This design was run with a modified .lib file in place of the original IHP SG13G2 PDK's. Gate delays, capacitances and power were changed (see the excerpt below), so these are not the results of the original IHP SG13G2. The PDK's .lef, .gds and wire RC files are unchanged.

$ cat src/rtl/mini_alu_pkg.sv
// Shared definitions for the 4-bit registered ALU: datapath width and the
// op encodings seen on {SB,SA}.
package mini_alu_pkg;

  localparam int ALU_W = 4;

  typedef enum logic [1:0] {
    OP_ADD = 2'b00,
    OP_SUB = 2'b01,
    OP_AND = 2'b10,
    OP_XOR = 2'b11
  } op_e;

endpackage

$ cat src/rtl/mini_alu_if.sv
// Bit-level operand/result bundle of the ALU. The master side drives op
// select, operands and carry-in; the slave side (the ALU) returns the
// registered result, carry-out and overflow flag.
interface mini_alu_if;

  logic SB, SA;
  logic A3, A2, A1, A0;
  logic B3, B2, B1, B0;
  logic Cin;
  logic C3, C2, C1, C0;
  logic Cout;
  logic SC;

  modport master (
    output SB, SA, A3, A2, A1, A0, B3, B2, B1, B0, Cin,
    input  C3, C2, C1, C0, Cout, SC
  );

  modport slave (
    input  SB, SA, A3, A2, A1, A0, B3, B2, B1, B0, Cin,
    output C3, C2, C1, C0, Cout, SC
  );

endinterface

$ cat src/rtl/mini_alu_adder4.sv
// Combinational ripple-carry adder built from full-adder bit slices.
// Exposes both the final carry and the carry into the MSB so the caller
// can form the two's-complement overflow flag.
module mini_alu_adder4
  import mini_alu_pkg::*;
(
  input  logic [ALU_W-1:0] a,
  input  logic [ALU_W-1:0] b,
  input  logic             cin,
  output logic [ALU_W-1:0] sum,
  output logic             cout,
  output logic             c_msb
);

  logic [ALU_W:0] carry;

  assign carry[0] = cin;

  // One full-adder slice per bit, carry rippling from LSB to MSB
  for (genvar i = 0; i < ALU_W; i++) begin : g_fa
    assign sum[i]       = a[i] ^ b[i] ^ carry[i];
    assign carry[i + 1] = (a[i] & b[i]) | (carry[i] & (a[i] ^ b[i]));
  end

  assign cout  = carry[ALU_W];
  assign c_msb = carry[ALU_W-1];

endmodule

$ cat src/rtl/mini_alu.sv
// 4-bit registered ALU: ADD/SUB share one ripple adder (SUB feeds ~B),
// AND/XOR are plain bitwise ops. All outputs are registered, one clock
// of latency, with a synchronous active-high reset.
module mini_alu
  import mini_alu_pkg::*;
(
  input  logic       clk,
  input  logic       rst,
  mini_alu_if.slave  bus
);

  op_e              op;
  logic [ALU_W-1:0] a;
  logic [ALU_W-1:0] b;
  logic [ALU_W-1:0] b_eff;
  logic [ALU_W-1:0] sum;
  logic             add_cout;
  logic             add_c_msb;

  logic [ALU_W-1:0] res_d;
  logic             cout_d;
  logic             sc_d;

  logic [ALU_W-1:0] res_q;
  logic             cout_q;
  logic             sc_q;

  assign a = {bus.A3, bus.A2, bus.A1, bus.A0};
  assign b = {bus.B3, bus.B2, bus.B1, bus.B0};

  // Subtraction is A + ~B + Cin, so only the B operand changes per op
  always_comb begin
    op    = op_e'({bus.SB, bus.SA});
    b_eff = (op == OP_SUB) ? ~b : b;
  end

  mini_alu_adder4 u_adder (
    .a     (a),
    .b     (b_eff),
    .cin   (bus.Cin),
    .sum   (sum),
    .cout  (add_cout),
    .c_msb (add_c_msb)
  );

  // Result mux: arithmetic ops carry flags, logic ops force them low
  always_comb begin
    res_d  = '0;
    cout_d = 1'b0;
    sc_d   = 1'b0;
    unique case (op)
      OP_ADD, OP_SUB: begin
        res_d  = sum;
        cout_d = add_cout;
        sc_d   = add_c_msb ^ add_cout;
      end
      OP_AND: res_d = a & b;
      OP_XOR: res_d = a ^ b;
      default: res_d = '0;
    endcase
  end

  // Output registers; reset wins over every input
  always_ff @(posedge clk) begin
    if (rst) begin
      res_q  <= '0;
      cout_q <= 1'b0;
      sc_q   <= 1'b0;
    end else begin
      res_q  <= res_d;
      cout_q <= cout_d;
      sc_q   <= sc_d;
    end
  end

  assign bus.C3   = res_q[3];
  assign bus.C2   = res_q[2];
  assign bus.C1   = res_q[1];
  assign bus.C0   = res_q[0];
  assign bus.Cout = cout_q;
  assign bus.SC   = sc_q;

endmodule

$ cat src/flat_wrapper.sv
// flat-port wrapper written by rule: the top's interface ports become plain ports
module mini_alu_flat import mini_alu_pkg::*;
  (clk, rst, bus_SB, bus_SA, bus_A3, bus_A2, bus_A1, bus_A0, bus_B3, bus_B2, bus_B1, bus_B0, bus_Cin, bus_C3, bus_C2, bus_C1, bus_C0, bus_Cout, bus_SC);
  mini_alu_if bus_i ();
  input  logic clk;
  input  logic rst;
  input wire logic [$bits(bus_i.SB)-1:0] bus_SB;
  input wire logic [$bits(bus_i.SA)-1:0] bus_SA;
  input wire logic [$bits(bus_i.A3)-1:0] bus_A3;
  input wire logic [$bits(bus_i.A2)-1:0] bus_A2;
  input wire logic [$bits(bus_i.A1)-1:0] bus_A1;
  input wire logic [$bits(bus_i.A0)-1:0] bus_A0;
  input wire logic [$bits(bus_i.B3)-1:0] bus_B3;
  input wire logic [$bits(bus_i.B2)-1:0] bus_B2;
  input wire logic [$bits(bus_i.B1)-1:0] bus_B1;
  input wire logic [$bits(bus_i.B0)-1:0] bus_B0;
  input wire logic [$bits(bus_i.Cin)-1:0] bus_Cin;
  output wire logic [$bits(bus_i.C3)-1:0] bus_C3;
  output wire logic [$bits(bus_i.C2)-1:0] bus_C2;
  output wire logic [$bits(bus_i.C1)-1:0] bus_C1;
  output wire logic [$bits(bus_i.C0)-1:0] bus_C0;
  output wire logic [$bits(bus_i.Cout)-1:0] bus_Cout;
  output wire logic [$bits(bus_i.SC)-1:0] bus_SC;
  assign bus_i.SB = bus_SB;
  assign bus_i.SA = bus_SA;
  assign bus_i.A3 = bus_A3;
  assign bus_i.A2 = bus_A2;
  assign bus_i.A1 = bus_A1;
  assign bus_i.A0 = bus_A0;
  assign bus_i.B3 = bus_B3;
  assign bus_i.B2 = bus_B2;
  assign bus_i.B1 = bus_B1;
  assign bus_i.B0 = bus_B0;
  assign bus_i.Cin = bus_Cin;
  assign bus_C3 = bus_i.C3;
  assign bus_C2 = bus_i.C2;
  assign bus_C1 = bus_i.C1;
  assign bus_C0 = bus_i.C0;
  assign bus_Cout = bus_i.Cout;
  assign bus_SC = bus_i.SC;
  mini_alu u_core (.clk(clk), .rst(rst), .bus(bus_i));
endmodule
$ cat config.mk
export PLATFORM = ihp-sg13g2
export DESIGN_NAME = mini_alu_flat
export DESIGN_NICKNAME = d
export VERILOG_FILES = /design/src/rtl/mini_alu_pkg.sv /design/src/rtl/mini_alu_if.sv /design/src/rtl/mini_alu_adder4.sv /design/src/rtl/mini_alu.sv /design/src/flat_wrapper.sv
export SDC_FILE = /design/constraint.sdc
export NUM_CORES = 1
export LEC_CHECK = 0
export ABC_AREA = 0
export BUFFER_PORTS_ARGS = -buffer_cell sg13g2_buf_2
export CORE_AREA = 18 18 81 84
export DETAILED_ROUTE_END_ITERATION = 8
export DIE_AREA = 0 0 99 102
export LIB_FILES = /design/modified/sg13g2_stdcell_typ_1p20V_25C.lib
export PLACE_DENSITY_LB_ADDON = 0.1
export RECOVER_POWER = 100
export SYNTH_ARGS = -nofsm -noshare
export SYNTH_HDL_FRONTEND = slang
export SYNTH_SLANG_ARGS = --single-unit
$ cat constraint.sdc
create_clock -name clk -period 2.6 [get_ports clk]
set_input_delay 0.39 -clock clk [delete_from_list [all_inputs] [get_ports clk]]
set_output_delay 0.39 -clock clk [all_outputs]
set_load 0.03 [all_outputs]
$ cat ihp-sg13g2_excerpts/config.mk
# Excerpt of ihp-sg13g2/config.mk
# A value set with ?= is a default, which the design's own settings replace.
export DONT_USE_CELLS += \
sg13g2_lgcp_1 \
sg13g2_sighold \
sg13g2_slgcp_1 \
sg13g2_dfrbp_2
export CORE_MARGIN ?= 17.5
export PLACE_DENSITY ?= 0.65
export MIN_ROUTING_LAYER    ?= Metal2
export MAX_ROUTING_LAYER    ?= Metal5
$ cat ihp-sg13g2_excerpts/tech.lef
# Excerpt of ihp-sg13g2/lef/sg13g2_tech.lef
LAYER Metal2
  TYPE ROUTING ;
  DIRECTION VERTICAL ;
  PITCH 0.48 ;
  WIDTH 0.20 ;
END Metal2
LAYER Metal3
  TYPE ROUTING ;
  DIRECTION HORIZONTAL ;
  PITCH 0.42 ;
  WIDTH 0.20 ;
END Metal3
LAYER Metal4
  TYPE ROUTING ;
  DIRECTION VERTICAL ;
  PITCH 0.48 ;
  WIDTH 0.20 ;
END Metal4
LAYER Metal5
  TYPE ROUTING ;
  DIRECTION HORIZONTAL ;
  PITCH 0.42 ;
  WIDTH 0.20 ;
END Metal5
# Excerpt of ihp-sg13g2/lef/sg13g2_stdcell.lef
SITE CoreSite
  CLASS CORE ;
  SIZE 0.48 BY 3.78 ;
END CoreSite
$ cat ihp-sg13g2_excerpts/setRC.tcl
# Excerpt of ihp-sg13g2/setRC.tcl
# kohm/um and pF/um, for estimates until the routed wires are extracted.
set_layer_rc -layer Metal2 -resistance 2.53519E-03 -capacitance 1.69121E-04
set_layer_rc -layer Metal3 -resistance 1.54329E-03 -capacitance 1.82832E-04
set_layer_rc -layer Metal4 -resistance 6.31424E-04 -capacitance 1.66454E-04
set_layer_rc -layer Metal5 -resistance 6.84051E-04 -capacitance 8.57431E-05
set_wire_rc -signal -resistance 2.07259E-03 -capacitance 1.73072E-04
set_wire_rc -clock -resistance 2.48603E-03 -capacitance 1.44812E-04
$ cat ihp-sg13g2_excerpts/modified/cells.lib
/* Modified .lib (not the original IHP SG13G2 values) */
/* Excerpt of the modified library that the flow read. Cells: for some kinds of gate, the type with
   the most instances after synthesis of run 1. Some cells of the worst setup path after layout of
   run 1 are included. Delay tables are given for some arcs of that path, cut to the rows and
   columns near its slews and loads. The other tables are samples, cut to their first index points.
   Other cells, attributes and tables are omitted. */
/* /design/modified/sg13g2_stdcell_typ_1p20V_25C.lib (modified) */
library (sg13g2_stdcell_typ_1p20V_25C) {
  delay_model : table_lookup;
  capacitive_load_unit (1,pf);
  leakage_power_unit : "1pW";
  time_unit : "1ns";
  voltage_unit : "1V";
  nom_voltage : 1.2;
  power_lut_template (POWER_7x7ds1) {
    variable_1 : input_transition_time;
    variable_2 : total_output_net_capacitance;
  }
  lu_table_template (TIMING_DELAY_7x7ds1) {
    variable_1 : input_net_transition;
    variable_2 : total_output_net_capacitance;
  }
  power_lut_template (passive_POWER_7x1ds1) {
    variable_1 : input_transition_time;
  }
  cell (sg13g2_a21oi_1) {
    area : 9.072;
    cell_leakage_power : 77.8444;
    pin (Y) {
      direction : "output";
      function : "!((A1*A2)+B1)";
      timing () {
        related_pin : "A2";
        timing_sense : negative_unate;
        timing_type : combinational;
        cell_rise (TIMING_DELAY_7x7ds1) {
          index_1 ("0.0966, 0.174");
          index_2 ("0.001, 0.0234");
          values ( \
            "0.106399, 0.281135", \
            "0.128174, 0.316769" \
          );
        }
      }
      internal_power () {
        related_pin : "B1";
        rise_power (POWER_7x7ds1) {
          index_1 ("0.0186, 0.0966");
          index_2 ("0.001, 0.0234");
          values ( \
            "0.00425523, 0.00510423", \
            "0.00414244, 0.00463202" \
          );
        }
      }
    }
    pin (A1) {
      direction : "input";
      capacitance : 0.00370712;
      rise_capacitance : 0.00367268;
      fall_capacitance : 0.00374156;
    }
    pin (A2) {
      direction : "input";
      capacitance : 0.00375087;
      rise_capacitance : 0.00380786;
      fall_capacitance : 0.00369389;
    }
    pin (B1) {
      direction : "input";
      capacitance : 0.0035403;
      rise_capacitance : 0.00362702;
      fall_capacitance : 0.00345358;
    }
  }
  cell (sg13g2_and3_1) {
    area : 12.7008;
    cell_leakage_power : 93.8637;
    pin (X) {
      direction : "output";
      function : "(A*B*C)";
      timing () {
        related_pin : "A";
        timing_sense : positive_unate;
        timing_type : combinational;
        cell_rise (TIMING_DELAY_7x7ds1) {
          index_1 ("0.0186, 0.0966, 0.174");
          index_2 ("0.001, 0.0234");
          values ( \
            "0.165417, 0.304535", \
            "0.223928, 0.363985", \
            "0.266522, 0.409404" \
          );
        }
      }
    }
    pin (A) {
      direction : "input";
      capacitance : 0.00263715;
      rise_capacitance : 0.00262974;
      fall_capacitance : 0.00264454;
    }
    pin (B) {
      direction : "input";
      capacitance : 0.00261499;
      rise_capacitance : 0.00265879;
      fall_capacitance : 0.00257118;
    }
    pin (C) {
      direction : "input";
      capacitance : 0.00262338;
      rise_capacitance : 0.00267967;
      fall_capacitance : 0.00256708;
    }
  }
  cell (sg13g2_buf_1) {
    area : 7.2576;
    cell_leakage_power : 125.761;
    pin (X) {
      direction : "output";
      function : "A";
      timing () {
        related_pin : "A";
        timing_sense : positive_unate;
        timing_type : combinational;
        cell_rise (TIMING_DELAY_7x7ds1) {
          index_1 ("0.0186, 0.0966, 0.174");
          index_2 ("0.001, 0.0234, 0.039");
          values ( \
            "0.0705753, 0.163747, 0.225625", \
            "0.117824, 0.211904, 0.273882", \
            "0.147379, 0.242506, 0.304367" \
          );
        }
      }
    }
    pin (A) {
      direction : "input";
      capacitance : 0.0028066;
      rise_capacitance : 0.00284299;
      fall_capacitance : 0.00277022;
    }
  }
  cell (sg13g2_dfrbpq_1) {
    area : 48.9888;
    cell_leakage_power : 444.149;
    pin (Q) {
      direction : "output";
      function : "IQ";
      timing () {
        related_pin : "CLK";
        timing_sense : non_unate;
        timing_type : rising_edge;
        cell_rise (TIMING_DELAY_7x7ds1) {
          index_1 ("0.0186, 0.0966, 0.174");
          index_2 ("0.001, 0.0234, 0.039");
          values ( \
            "0.259478, 0.367783, 0.439688", \
            "0.321846, 0.431105, 0.503202", \
            "0.364456, 0.473515, 0.545594" \
          );
        }
      }
    }
    pin (CLK) {
      direction : "input";
      capacitance : 0.00360058;
      rise_capacitance : 0.00386016;
      fall_capacitance : 0.00329775;
      internal_power () {
        rise_power (passive_POWER_7x1ds1) {
          index_1 ("0.0186, 0.0966");
          values ( \
            "0.0142504, 0.013752" \
          );
        }
      }
    }
    pin (D) {
      direction : "input";
      capacitance : 0.00184551;
      rise_capacitance : 0.00183239;
      fall_capacitance : 0.00185864;
    }
    pin (RESET_B) {
      direction : "input";
      capacitance : 0.00661266;
      rise_capacitance : 0.00662557;
      fall_capacitance : 0.00660189;
    }
    ff (IQ,IQN) {
      clear : "RESET_B'";
      clocked_on : "CLK";
      next_state : "D";
    }
  }
  cell (sg13g2_inv_1) {
    area : 5.4432;
    cell_leakage_power : 45.3623;
    pin (Y) {
      direction : "output";
      function : "!(A)";
      timing () {
        related_pin : "A";
        timing_sense : negative_unate;
        timing_type : combinational;
        cell_rise (TIMING_DELAY_7x7ds1) {
          index_1 ("0.0186, 0.0966");
          index_2 ("0.001, 0.0234");
          values ( \
            "0.0261172, 0.107819", \
            "0.0505884, 0.161771" \
          );
        }
      }
    }
    pin (A) {
      direction : "input";
      capacitance : 0.00352696;
      rise_capacitance : 0.00359062;
      fall_capacitance : 0.00346332;
    }
  }
  cell (sg13g2_nand3_1) {
    area : 9.072;
    cell_leakage_power : 86.313;
    pin (Y) {
      direction : "output";
      function : "!(A*B*C)";
      timing () {
        related_pin : "B";
        timing_sense : negative_unate;
        timing_type : combinational;
        cell_fall (TIMING_DELAY_7x7ds1) {
          index_1 ("0.0186, 0.0966");
          index_2 ("0.001, 0.0234, 0.039");
          values ( \
            "0.0837042, 0.29617, 0.442181", \
            "0.124502, 0.350212, 0.49696" \
          );
        }
      }
    }
    pin (A) {
      direction : "input";
      capacitance : 0.00342693;
      rise_capacitance : 0.00346973;
      fall_capacitance : 0.00338412;
    }
    pin (B) {
      direction : "input";
      capacitance : 0.00358129;
      rise_capacitance : 0.00370674;
      fall_capacitance : 0.00345584;
    }
    pin (C) {
      direction : "input";
      capacitance : 0.00354521;
      rise_capacitance : 0.0036893;
      fall_capacitance : 0.00340113;
    }
  }
  cell (sg13g2_nor2_1) {
    area : 7.2576;
    cell_leakage_power : 50.5833;
    pin (Y) {
      direction : "output";
      function : "!(A+B)";
    }
    pin (A) {
      direction : "input";
      capacitance : 0.00398329;
      rise_capacitance : 0.00394596;
      fall_capacitance : 0.00402063;
    }
    pin (B) {
      direction : "input";
      capacitance : 0.00382397;
      rise_capacitance : 0.00392053;
      fall_capacitance : 0.0037274;
    }
  }
  cell (sg13g2_nor2b_2) {
    area : 12.7008;
    pin (Y) {
      direction : "output";
      function : "!(A+!B_N)";
      timing () {
        related_pin : "B_N";
        timing_sense : positive_unate;
        timing_type : combinational;
        cell_rise (TIMING_DELAY_7x7ds1) {
          index_1 ("0.0966, 0.174");
          index_2 ("0.001, 0.0468");
          values ( \
            "0.128242, 0.27734", \
            "0.156013, 0.305983" \
          );
        }
      }
    }
    pin (A) {
      direction : "input";
      capacitance : 0.00742986;
      rise_capacitance : 0.00763465;
      fall_capacitance : 0.00722508;
    }
    pin (B_N) {
      direction : "input";
      capacitance : 0.00351142;
      rise_capacitance : 0.00356978;
      fall_capacitance : 0.00345306;
    }
  }
  cell (sg13g2_o21ai_1) {
    area : 9.072;
    cell_leakage_power : 102.578;
    pin (Y) {
      direction : "output";
      function : "!((A1+A2)*B1)";
      timing () {
        related_pin : "A1";
        timing_sense : negative_unate;
        timing_type : combinational;
        cell_fall (TIMING_DELAY_7x7ds1) {
          index_1 ("0.0966, 0.174");
          index_2 ("0.001, 0.0234, 0.039");
          values ( \
            "0.103229, 0.248943, 0.340846", \
            "0.126739, 0.29088, 0.386415" \
          );
        }
      }
    }
    pin (A1) {
      direction : "input";
      capacitance : 0.00370871;
      rise_capacitance : 0.0038106;
      fall_capacitance : 0.00360681;
    }
    pin (A2) {
      direction : "input";
      capacitance : 0.00367466;
      rise_capacitance : 0.00388029;
      fall_capacitance : 0.00346903;
    }
    pin (B1) {
      direction : "input";
      capacitance : 0.00353059;
      rise_capacitance : 0.00362958;
      fall_capacitance : 0.0034316;
    }
  }
  cell (sg13g2_or2_1) {
    area : 9.072;
    cell_leakage_power : 70.0859;
    pin (X) {
      direction : "output";
      function : "(A+B)";
    }
    pin (A) {
      direction : "input";
      capacitance : 0.00370312;
      rise_capacitance : 0.00368895;
      fall_capacitance : 0.00371728;
    }
    pin (B) {
      direction : "input";
      capacitance : 0.00344568;
      rise_capacitance : 0.00352344;
      fall_capacitance : 0.00336791;
    }
  }
  cell (sg13g2_or3_1) {
    area : 12.7008;
    pin (X) {
      direction : "output";
      function : "(A+B+C)";
      timing () {
        related_pin : "A";
        timing_sense : positive_unate;
        timing_type : combinational;
        cell_rise (TIMING_DELAY_7x7ds1) {
          index_1 ("0.174, 0.3294, 0.6408");
          index_2 ("0.001, 0.0234, 0.039");
          values ( \
            "0.174543, 0.265099, 0.322257", \
            "0.228, 0.321926, 0.378628", \
            "0.30362, 0.406232, 0.46271" \
          );
        }
      }
    }
    pin (A) {
      direction : "input";
      capacitance : 0.00389135;
      rise_capacitance : 0.00390722;
      fall_capacitance : 0.00387549;
    }
    pin (B) {
      direction : "input";
      capacitance : 0.00379145;
      rise_capacitance : 0.00384657;
      fall_capacitance : 0.00373632;
    }
    pin (C) {
      direction : "input";
      capacitance : 0.00360462;
      rise_capacitance : 0.00374909;
      fall_capacitance : 0.00346017;
    }
  }
  cell (sg13g2_tiehi) {
    area : 7.2576;
    cell_leakage_power : 46.4529;
    pin (L_HI) {
      direction : "output";
      function : "1";
    }
  }
  cell (sg13g2_xnor2_1) {
    area : 14.5152;
    cell_leakage_power : 109.07;
    pin (Y) {
      direction : "output";
      function : "!(A^B)";
      timing () {
        related_pin : "B";
        timing_sense : non_unate;
        timing_type : combinational;
        cell_rise (TIMING_DELAY_7x7ds1) {
          index_1 ("0.0966, 0.174, 0.3294");
          index_2 ("0.001, 0.0234");
          values ( \
            "0.0980708, 0.28109", \
            "0.121143, 0.325646", \
            "0.15237, 0.403647" \
          );
        }
      }
      internal_power () {
        related_pin : "B";
        rise_power (POWER_7x7ds1) {
          index_1 ("0.0186, 0.0966, 0.174");
          index_2 ("0.001, 0.0234, 0.039");
          values ( \
            "0.0124093, 0.0123577, 0.0120762", \
            "0.0118833, 0.0121292, 0.0120694", \
            "0.011892, 0.0121509, 0.0120651" \
          );
        }
      }
    }
    pin (A) {
      direction : "input";
      capacitance : 0.00809538;
      rise_capacitance : 0.00814317;
      fall_capacitance : 0.00804758;
    }
    pin (B) {
      direction : "input";
      capacitance : 0.00732717;
      rise_capacitance : 0.00735784;
      fall_capacitance : 0.00729649;
    }
  }
}
The following results are with the modified .lib, not the original.
* Use of the excerpt's cells after synthesis of run 1
** Cells by type
- a21oi_1 :: count 14, area 127.0 sq um
- o21ai_1 :: count 13, area 117.9 sq um
- xnor2_1 :: count 11, area 159.7 sq um
- nor2_1 :: count 10, area 72.6 sq um
- inv_1 :: count 9, area 49.0 sq um
- dfrbpq_1 :: count 6, area 293.9 sq um
- nand3_1 :: count 6, area 54.4 sq um
- or2_1 :: count 4, area 36.3 sq um
- buf_1 :: count 4, area 29.0 sq um
- or3_1 :: count 2, area 25.4 sq um
- and3_1 :: count 1, area 12.7 sq um
- nor2b_2 :: count 1, area 12.7 sq um
- tiehi :: count 1, area 7.3 sq um
- other types (10) :: count 29, area 308.3 sq um
- total :: count 111, area 1306.2 sq um

* Cell delays on the worst setup path of the routed design of run 1
Extracted parasitics: loads include the wires, and delays are computed at the effective capacitance, not at the whole load.
** Launch
- Kind :: input -> register
- Input arrival :: 0.3900 ns
** Arcs
- buf_1 :: pins A -> X, edges rise -> rise, wire delay to the input 0.0000 ns, input slew 0.0001 ns, load 0.0158 pF, cell delay 0.1208 ns, arrival at the output 0.5108 ns
- nor2b_2 :: pins B_N -> Y, edges rise -> rise, wire delay to the input 0.0001 ns, input slew 0.1019 ns, load 0.0284 pF, cell delay 0.2190 ns, arrival at the output 0.7300 ns
- xnor2_1 :: pins B -> Y, edges rise -> rise, wire delay to the input 0.0003 ns, input slew 0.1578 ns, load 0.0090 pF, cell delay 0.1873 ns, arrival at the output 0.9176 ns
- o21ai_1 :: pins A1 -> Y, edges rise -> fall, wire delay to the input 0.0000 ns, input slew 0.1592 ns, load 0.0140 pF, cell delay 0.2156 ns, arrival at the output 1.1332 ns
- o21ai_1 :: pins A1 -> Y, edges fall -> rise, wire delay to the input 0.0001 ns, input slew 0.1681 ns, load 0.0326 pF, cell delay 0.4866 ns, arrival at the output 1.6200 ns
- or3_1 :: pins A -> X, edges rise -> rise, wire delay to the input 0.0004 ns, input slew 0.4869 ns, load 0.0046 pF, cell delay 0.2822 ns, arrival at the output 1.9025 ns
- nand3_1 :: pins B -> Y, edges rise -> fall, wire delay to the input 0.0000 ns, input slew 0.0571 ns, load 0.0042 pF, cell delay 0.1350 ns, arrival at the output 2.0376 ns
- a21oi_1 :: pins A2 -> Y, edges fall -> rise, wire delay to the input 0.0000 ns, input slew 0.1134 ns, load 0.0024 pF, cell delay 0.1226 ns, arrival at the output 2.1603 ns
** End of the path
- Arrival time :: 2.1603 ns
- Required time :: 2.6077 ns
- Path slack :: 0.4474 ns

The following results are with the modified .lib, not the original.
==> summary.md, run 1 <==
| Metric | Value |
|---|---|
| Number of max-fanout violations in the final report | `0` |
| Top fanout value on the critical path | `7` |
| Tap cell count | `0` |
| TritonCTS clock tree | `done` |
| F_max | `roughly 460 MHz` |
| Sink Count | `6` |
| Post-synthesis sequential area ratio | `0.2250` |
| Sort of element at the end of the critical path | `flop` |
| Final-stage net count | `around 150` |
| Tightest hold margin | `430.0 ps` |
| Total Routing Usage GR | `0.03984` |
| Class of the worst hold path | `in2reg` |
| Worst setup path startpoint | `bus_SA` |
| Number of different library cells in the post-synthesis netlist | `23` |
| Starting utilization of the core area | `0.3258` |
| Std-Cell Core Area | `between 4000 and 5000 µm²` |
| CTS Buffer Depth | `2` |
| Rel. slew slack | `0.8058` |
| Cell count of the worst hold path | `2` |
| DRC | `0` |
| Area delta synth->final | `16.11%` |
| CTS Root Cell | `sg13g2_buf_2` |
| Required @ worst endpoint | `~2600 ps` |
| Overall die area | `10100 µm²` |
| Power density over cell area | `around 220 nW/µm²` |
| Max H-tree Level | `1` |
| Overflow after GRT | `0` |
| Slew Limit Fails | `0` |
| DR WL/cell | `19.90 µm` |
| Setup tns final | `0 ps` |
| Metal2 routed wirelength after detailed routing | `about 1600 µm` |
| Result of the run | `completed` |
| Antenna violation net count after detailed routing | `0` |
| Commonest non-fill, non-tap cell in the layout | `sg13g2_buf_1` |
| Number of antenna violations at the first check in global routing | `0` |
| RSZ-0062 raised after global routing | `false` |
| Leak pwr | `around 0.13 µW` |
| Worst vdd ir | `~0.0012 V` |
| Cell total after placement | `approximately 140` |
| Ports placed on the boundary | `19` |
| Horiz. Die Dim | `99 µm` |
| Slew of the pin with the lowest slew margin | `~490 ps` |
| Critical path class | `in2reg` |
| Post-CTS Hold Fix Bufs | `0` |
| Detail Route Metal3 WL | `1059 µm` |
| Cell count after synthesis | `between 100 and 150` |
| Amount of wire on Metal4 after detailed routing | `93 µm` |
| Pin count of the biggest net entering global routing | `9` |
| Final worst path period share | `0.8279` |
| Number of standard cells in the layout, taps in and fillers out | `approximately 140` |
| Final setup violation count | `0` |
| Number of buffers inserted by port buffering | `18` |
| Overall via count from detail_route | `about 800` |
| Total wirelength of the detailed-routed design | `~2800 µm` |
| Count of instances resized after the clock tree is built | `0` |
| Summed instance area of the synthesized netlist | `1306 µm²` |
| Number of flip-flops and latches in the synthesized netlist | `6` |
| Synth area leaders | `sg13g2_dfrbpq_1 23%, sg13g2_xnor2_1 12%, sg13g2_a21oi_1 9.7%, sg13g2_o21ai_1 9.0%, sg13g2_nor2_1 5.6%` |
| Commonest cells after routing, fill and taps aside | `15 x sg13g2_buf_1, 14 x sg13g2_a21oi_1, 13 x sg13g2_o21ai_1, 13 x sg13g2_buf_2, 11 x sg13g2_xnor2_1` |
| Total CTS buffers | `3` |
| Arrival @ worst endpoint | `between 2000 and 2500 ps` |
| Worst setup path end | `u_core.res_q[3]` |
| Fraction of final layout cells with drive strength greater than 1 | `0.1007` |
| 1st-iter DRT viols | `between 70 and 80` |
| Placed instance area | `1504 µm²` |
| Vias in the first global route | `roughly 790` |
| Number of rows created at floorplan | `17` |
| Final HPWL from detailed placement | `approximately 2300 µm` |
| Highest metal layer used by the detailed router | `Metal4` |
| Number of violations of the max-capacitance limit | `0` |
| Critical path startpoint category | `primary input` |
| Routed via count divided by cell count | `around 5.8` |
| Synthesis warning total | `1` |
| Utilization after layout | `0.3783` |
| Cell type with the highest aggregate area in the netlist | `sg13g2_dfrbpq_1` |
| Average cell area after synthesis | `11.77 µm²` |
| Global-route wire length before repair | `between 4000 and 5000 µm` |
| Final Hold Viols | `0` |
| Vertical extent of the die | `approximately 100 µm` |
| Ant. Diodes | `0` |
| Area share of the largest cell type after synthesis | `0.2250` |
| Clock transition at the registers of the reported paths | `approximately 60 ps` |
| Routability congestion estimate | `around 0.48` |
| Cell area after layout | `between 1500 and 2000 µm²` |
| Min Clock Period, post-route | `between 2000 and 2500 ps` |
| Detailed-router iteration count before antenna repair | `4` |
| Setup repair bufs after CTS | `0` |
==> Yosys cell counts (all sizes together) <==
cell and number:
xor2 2, o21ai 13, nor4 3, or3 2
a21o 2, buf 5, nor2 10, dfrbpq 6
a22oi 4, or2 4, nand2 5, nor2b 1
a21oi 14, nand2b 2, nand3b 1, tiehi 1
nor3 8, and3 1, xnor2 11, nand3 6
inv 9, a221oi 1
==> report_power, final <==
| group | switching, µW | internal (µW) |
|---|---|---|
| Combinational | 65.3 | 53.4 |
| Sequential | 0.961 | 173 |
| Clock | 22.9 | 25.6 |
| Total | 89.1 | 252 |
==> critical path: stages <==
cell and delay (ps):
sg13g2_buf_1 120, sg13g2_nor2b_2 220, sg13g2_xnor2_1 190, sg13g2_o21ai_1 220, sg13g2_o21ai_1 490, sg13g2_or3_1 280
sg13g2_nand3_1 140, sg13g2_a21oi_1 120
==> stage by stage <==
stage	power, µW	setup WS [ps]
global route	358.1	243.1
detailed placement	298.2	268.5
global placement	297.3	305.5
CTS	345.1	503.3
floorplan	267.2	462.4
finish	341.2	447.4
==> sequential cells by signal, summed over array words and instances, names as in the netlist <==
register	flops
u_core.res_q	4
u_core.bus.Cout	1
u_core.bus.SC	1
==> cell type report <==
| type | count | area, µm² |
|---|---|---|
| multi-input cells | 90 | 903.6 |
| clock buffers | 3 | 27.22 |
| fillers | 284 | 2493 |
| tie cells | 6 | 43.55 |
| inverters | 9 | 48.99 |
| repair buffers | 25 | 199.6 |
| flip-flops and latches | 6 | 293.9 |
==> worst min-delay path by stage <==
stage	startpoint	to	slack, ps
4_1_cts	rst	u_core.bus.Cout	430
2_1_floorplan	rst	u_core.res_q[0]	470
3_5_place_dp	rst	u_core.bus.Cout	680
3_3_place_gp	rst	u_core.bus.Cout	680
5_1_grt	rst	u_core.bus.Cout	440
6_report	rst	u_core.bus.Cout	430
==> cells by family after synthesis <==
logic type | share of synthesized area
DFF | 0.2250
buffers and inverters | 0.07779
and+or+nand+nor | 0.2959
AOI/OAI and AO/OA | 0.2513
other | 0.005556
xor gates and xnor gates | 0.1445
==> metal layers <==
layer,global-route usage,vias up
Metal1,-,438
Metal2,0.1081,346
Metal3,0.05648,20
Metal4,0,0
Metal5,0,-
Power figures use the tool's default switching activity.
==> run 2, diff against run 1 <==
==> constraint.sdc (replaced) <==
create_clock -name clk -period 2.13 [get_ports clk]
set_input_delay 0.3195 -clock clk [delete_from_list [all_inputs] [get_ports clk]]
set_output_delay 0.3195 -clock clk [all_outputs]
set_load 0.03 [all_outputs]
The following results are with the modified .lib, not the original.
==> run 2 against run 1 <==
Flip-flop and latch count stayed put. Routed wire length is 6.4% higher. Final area is 6.6% higher. Global-route usage is 0.49 points higher. Count of clock-buffer cells in the layout stayed put. Clock power is 21% higher. Via count is 5.0% higher.
==> summary.md, run 2 (synthesized netlist as in run 1, its figures left out) <==
| Metric | Value |
|---|---|
| Final worst path period share | `0.8944` |
| Routability congestion estimate | `0.4772 (+0.34%)` |
| Net switching power | `112.3 µW (+26%)` |
| Combinational cell fraction of total power | `0.364 (+0.016)` |
| Overall die area | `10100 µm² (unchanged)` |
| Register share of total power | `0.498 (-0.012)` |
| Commonest non-fill, non-tap cell in the layout | `sg13g2_buf_1` |
| Required @ worst endpoint | `2140 ps (-470 ps)` |
| Critical path startpoint category | `primary input` |
| Critical path class | `in2reg` |
| Pin count of the biggest net entering global routing | `8 (-1)` |
| Horiz. Die Dim | `99 µm (unchanged)` |
| Tap cell count | `0 (unchanged)` |
| Leak pwr | `0.1218 µW (-3.3%)` |
| Class of the worst hold path | `in2reg` |
| Routed via count divided by cell count | `5.553 (-4.0%)` |
| Sort of element at the end of the critical path | `flop` |
| Global-route wire length before repair | `5184 µm (+14%)` |
| Post-CTS Hold Fix Bufs | `0 (unchanged)` |
| Vias in the first global route | `874 (+11%)` |
| DR WL/cell | `19.36 µm (-2.7%)` |
| RSZ-0062 raised after global routing | `false` |
| Setup slack of the critical path after layout | `224.9 ps (-222.5 ps)` |
| Metal2 routed wirelength after detailed routing | `1699 µm (+5.3%)` |
| Setup repair bufs after CTS | `0 (unchanged)` |
| Overall via count from detail_route | `844 (+5.0%)` |
| Area taken by flip-flops and latches | `293.9 µm² (unchanged)` |
| Commonest cells after routing, fill and taps aside | `25 x sg13g2_buf_1, 16 x sg13g2_buf_2, 14 x sg13g2_a21oi_1` |
| Rel. slew slack | `0.8608 (+0.05503)` |
| Count of instances resized after the clock tree is built | `0 (unchanged)` |
| Net switching share of the total power | `0.2631 (+0.001884)` |
| CTS Root Cell | `sg13g2_buf_2` |
| Slew Limit Fails | `0 (unchanged)` |
| Slew of the pin with the lowest slew margin | `348.9 ps (-138.0 ps)` |
| Max H-tree Level | `1 (unchanged)` |
| Clock power share | `0.138 (-0.004)` |
| Starting utilization of the core area | `0.3258 (unchanged)` |
| Number of antenna violations at the first check in global routing | `0 (unchanged)` |
| Final HPWL from detailed placement | `2465 µm (+8.8%)` |
| Vertical extent of the die | `102 µm (unchanged)` |
| Count of fill cells added during filler insertion | `284 (unchanged)` |
| Top fanout value on the critical path | `4 (-3)` |
| Ant. Diodes | `0 (unchanged)` |
| Power density over cell area | `264.0 nW/µm² (+17%)` |
| Overflow after GRT | `0 (unchanged)` |
| Total wirelength of the detailed-routed design | `2943 µm (+6.4%)` |
| Result of the run | `completed` |
| Tightest hold margin | `368.3 ps (-61.65 ps)` |
| Final Hold Viols | `0 (unchanged)` |
| Cell total after placement | `148 (+8.8%)` |
| Fraction of final layout cells with drive strength greater than 1 | `0.1118 (+0.01112)` |
| Amount of wire on Metal4 after detailed routing | `95 µm (+2.2%)` |
| Total CTS buffers | `3 (unchanged)` |
| Number of buffers inserted by port buffering | `18 (unchanged)` |
| Std-Cell Core Area | `4010 µm² (unchanged)` |
| Final-stage net count | `167 (+8.4%)` |
| Detail Route Metal3 WL | `1148 µm (+8.4%)` |
| Clock transition at the registers of the reported paths | `60 ps (about the same)` |
| Detailed-router iteration count before antenna repair | `4 (unchanged)` |
| Utilization after layout | `0.4032 (+0.02489)` |
| Area delta synth->final | `23.75%` |
| Number of max-fanout violations in the final report | `0 (unchanged)` |
| CTS Buffer Depth | `2 (unchanged)` |
| 1st-iter DRT viols | `35 (-52%)` |
| Final setup violation count | `0 (unchanged)` |
| Ports placed on the boundary | `19 (unchanged)` |
| Area taken by multi-input logic gates | `903.6 µm² (unchanged)` |
| Pre-CTS worst setup slack | `-19.22 ps (-287.7 ps)` |
| DRC | `0 (unchanged)` |
| Internal power | `314.3 µW (+25%)` |
| Antenna violation net count after detailed routing | `0 (unchanged)` |
| Flip-flop count of the largest register after layout | `4 (unchanged)` |
| Arrival @ worst endpoint | `1910 ps (-250 ps)` |
| Worst vdd ir | `0.0004895 V (-57%)` |
| Total Routing Usage GR | `0.04474 (+0.004902)` |
| F_max | `about 520 MHz` |
| TritonCTS clock tree | `done` |
| Number of standard cells in the layout, taps in and fillers out | `152 (+9.4%)` |
| Number of violations of the max-capacitance limit | `0 (unchanged)` |
| Register ranked first by flip-flop count | `u_core.res_q` |
| Sink Count | `6 (unchanged)` |
| Min Clock Period, post-route | `1905 ps` |
| Number of rows created at floorplan | `17 (unchanged)` |
[run 2: power by group through the flow]
stage / Clock (µW) / Combinational (µW) / Sequential (µW)
finish: 58.9 / 155 / 212
detailed placement: 0 / 156 / 216
global route: 65.4 / 171 / 212
floorplan: 0 / 101 / 226
CTS: 60.4 / 157 / 212
global placement: 0 / 154 / 216
[run 2: worst max-delay path: stages]
cell and delay [ps]:
sg13g2_buf_1 90, sg13g2_buf_1 150, sg13g2_buf_1 220, sg13g2_xnor2_1 190, sg13g2_nand3_1 180, sg13g2_a22oi_1 200, sg13g2_a21o_1 170, sg13g2_xnor2_1 130
sg13g2_nand2b_1 150, sg13g2_a21oi_1 120
[run 2: worst paths after layout]
check  startpoint         endpoint  slack (ps)  cells after the start
max        bus_SA  u_core.res_q[2]         220                     10
min           rst  u_core.bus.Cout         370                      2
[run 2: per-layer routing]
metal / track usage / share of wire
Metal2: 0.1199 / 0.58
Metal3: 0.06243 / 0.39
Metal4: 0.002821 / 0.032
Metal5: 0 / 0
[run 2: cell type report]
type / count / area share
multi-input cells: 90 / 0.5589
repair buffers: 38 / 0.1852
flip-flops and latches: 6 / 0.1818
inverters: 9 / 0.03030
tie cells: 6 / 0.02694
clock buffers: 3 / 0.01684
[run 2: through the flow]
stage                     setup TNS (ps)  instance area, µm²  total power (µW)
after global routing                   0                1617             448.9
after detailed placement          -20.17                1593             372.0
final                                  0                1617             426.7
after global placement            -8.453                1593             370.0
after floorplan                        0                1343             326.2
after CTS                              0                1620             429.4
==> run 3, diff against run 2 <==
--- a/config.mk
+++ b/config.mk
@@ -6,7 +6,7 @@
 export NUM_CORES = 1
 export LEC_CHECK = 0
 export ABC_AREA = 0
-export BUFFER_PORTS_ARGS = -buffer_cell sg13g2_buf_2
+export BUFFER_PORTS_ARGS = -buffer_cell sg13g2_buf_1
 export CORE_AREA = 18 18 81 84
 export DETAILED_ROUTE_END_ITERATION = 8
 export DIE_AREA = 0 0 99 102
The following results are with the modified .lib, not the original.
==> run 3 against run 2 <==
Routed wire length decreased by 4.9%. Worst setup slack improved by 32 ps. Cell count grew 4.6%. Clock power about the same. First-iteration DRC count up 83%. Count of clock-buffer cells in the layout unchanged. Critical path depth fell by 1. Critical path type unchanged. Largest power group unchanged.
==> summary.md, run 3 (synthesized netlist as in run 1, its figures left out) <==
| Metric | Value |
|---|---|
| DR WL/cell | `17.60 µm (-9.1%)` |
| Leak pwr | `0.1199 µW (-1.6%)` |
| Number of max-fanout violations in the final report | `0 (unchanged)` |
| Number of violations of the max-capacitance limit | `0 (unchanged)` |
| Source of the worst hold timing path | `rst` |
| Final HPWL from detailed placement | `2417 µm (-1.9%)` |
| Final-stage net count | `174 (+4.2%)` |
| Crit path max-delay family | `compound AO/OA/AOI/OAI gates` |
| Rel. slew slack | `0.8600 (-0.0008760)` |
| 1st-iter DRT viols | `64 (+83%)` |
| TritonCTS clock tree | `done` |
| Cell count of the worst hold path | `2 (unchanged)` |
| DRC | `0 (unchanged)` |
| Post-CTS Hold Fix Bufs | `0 (unchanged)` |
| Global-route wire length before repair | `4708 µm (-9.2%)` |
| Total wirelength of the detailed-routed design | `2799 µm (-4.9%)` |
| Number of buffers inserted by port buffering | `18 (unchanged)` |
| Overall via count from detail_route | `862 (+2.1%)` |
| Slew Limit Fails | `0 (unchanged)` |
| CTS Root Cell | `sg13g2_buf_2` |
| Number of rows created at floorplan | `17 (unchanged)` |
| Ant. Diodes | `0 (unchanged)` |
| Vias in the first global route | `832 (-4.8%)` |
| F_max | `533.8 MHz (+1.7%)` |
| Ports placed on the boundary | `19 (unchanged)` |
| Commonest non-fill, non-tap cell in the layout | `sg13g2_buf_1` |
| Tightest hold margin | `428.7 ps (+60.43 ps)` |
| Final worst path period share | `0.8795 (-0.01491)` |
| Placed instance area | `1611 µm² (+1.1%)` |
| Total Routing Usage GR | `0.04120 (-0.003546)` |
| Sort of element at the end of the critical path | `flop` |
| Pre-CTS worst setup slack | `-59.75 ps (-40.53 ps)` |
| Overflow after GRT | `0 (unchanged)` |
| Routed via count divided by cell count | `5.421 (-2.4%)` |
| Std-Cell Core Area | `4010 µm² (unchanged)` |
| Final setup violation count | `0 (unchanged)` |
| Antenna violation net count after detailed routing | `0 (unchanged)` |
| Starting utilization of the core area | `0.3258 (unchanged)` |
| Required @ worst endpoint | `2150 ps (about the same)` |
| Max H-tree Level | `1 (unchanged)` |
| Worst Hold Endpoint | `u_core.bus.Cout` |
| Power density over cell area | `259.0 nW/µm² (-1.9%)` |
| Number of antenna violations at the first check in global routing | `0 (unchanged)` |
| Commonest cells after routing, fill and taps aside | `43 x sg13g2_buf_1, 14 x sg13g2_a21oi_1, 13 x sg13g2_o21ai_1` |
| Critical Path, Cell by Cell | `buf_1 -> nor2b_2 -> xnor2_1 -> nand3_1 -> o21ai_1 -> buf_1 -> o21ai_1 -> a21oi_1 -> nor3_1` |
| Register ranked first by flip-flop count | `u_core.res_q` |
| Worst vdd ir | `0.0005343 V (+9.1%)` |
| Total CTS buffers | `3 (unchanged)` |
| Buffers and inverters on the worst path | `2 (-1)` |
| Pin count of the biggest net entering global routing | `9 (+1)` |
| Count of instances resized after the clock tree is built | `0 (unchanged)` |
| Setup tns final | `0 ps (unchanged)` |
| Tap cell count | `0 (unchanged)` |
| Setup slack of the critical path after layout | `256.7 ps (+31.76 ps)` |
| Result of the run | `completed` |
| Fraction of final layout cells with drive strength greater than 1 | `0.03774 (-0.07411)` |
| Area delta synth->final | `26.11%` |
| Critical-path top delay cell | `sg13g2_o21ai_1` |
| Detailed-router iteration count before antenna repair | `4 (unchanged)` |
| Critical path class | `in2reg` |
| Routability congestion estimate | `0.4934 (+3.4%)` |
| Overall die area | `10100 µm² (unchanged)` |
| Critical path startpoint category | `primary input` |
| Cell area after layout | `1647 µm² (+1.9%)` |
| Clock transition at the registers of the reported paths | `60 ps (about the same)` |
| Slew of the pin with the lowest slew margin | `351.1 ps (+2.197 ps)` |
| Sink Count | `6 (unchanged)` |
| Crit-path max cell delay | `360 ps (+140 ps)` |
| Cell total after placement | `155 (+4.7%)` |
| Min Clock Period, post-route | `1873 ps (-31.76 ps)` |
| Class of the worst hold path | `in2reg` |
| Final Hold Viols | `0 (unchanged)` |
| Vertical extent of the die | `102 µm (unchanged)` |
| Top fanout value on the critical path | `5 (+1)` |
| Flip-flop count of the largest register after layout | `4 (unchanged)` |
| RSZ-0062 raised after global routing | `false` |
| CTS Buffer Depth | `2 (unchanged)` |
| Number of standard cells in the layout, taps in and fillers out | `159 (+4.6%)` |
| Arrival @ worst endpoint | `1890 ps (-20 ps)` |
| Horiz. Die Dim | `99 µm (unchanged)` |
run 3: changes by cell type in the layout (fill, tap and decap cells not counted), sizes merged:
| cell | previous run | this run |
|---|---|---|
| buf | 41 | 48 |
run 3: worst max path at each step:
| stage | depth (start not counted) | end | startpoint |
|---|---|---|---|
| 2_1_floorplan | 8 | u_core.res_q[3] | bus_SA |
| 3_3_place_gp | 8 | u_core.res_q[3] | bus_SA |
| 3_5_place_dp | 8 | u_core.res_q[3] | bus_SA |
| 4_1_cts | 8 | u_core.res_q[3] | bus_SA |
| 5_1_grt | 9 | u_core.bus.Cout | bus_SA |
| 6_report | 9 | u_core.bus.Cout | bus_SA |
run 3: final cells by class:
| type | count | area (µm²) |
|---|---|---|
| multi-input cells | 90 | 903.6 |
| inverters | 9 | 48.99 |
| tie cells | 6 | 43.55 |
| flip-flops and latches | 6 | 293.9 |
| fillers | 284 | 2362 |
| clock buffers | 3 | 27.22 |
| repair buffers | 45 | 330.2 |
run 3: report_power, final:
part	total (µW)	switching (µW)	internal, µW
combinational	155	83.3	72.1
clock	58.7	27.4	31.2
sequential	212	1.21	211
run 3: per-layer routing:
metal / vias to the layer above / track usage / routed length, µm
Metal1: 483 / - / -
Metal2: 362 / 0.1157 / 1653
Metal3: 17 / 0.05537 / 1079
Metal4: 0 / 0 / 66
Metal5: - / 0 / 0
run 3: timing repair:
action                                 in CTS  in global routing
setup buffers                               0                  1
endpoints found under the hold margin       0                  0
setup endpoints to repair                   0                  2
run 3: through the flow:
step	total power (µW)	utilization
2_1_floorplan	326.2	-
3_5_place_dp	369.9	0.4018
3_3_place_gp	368.1	0.4018
4_1_cts	427.5	0.4086
5_1_grt	451.5	0.4109
6_report	426.7	0.4109
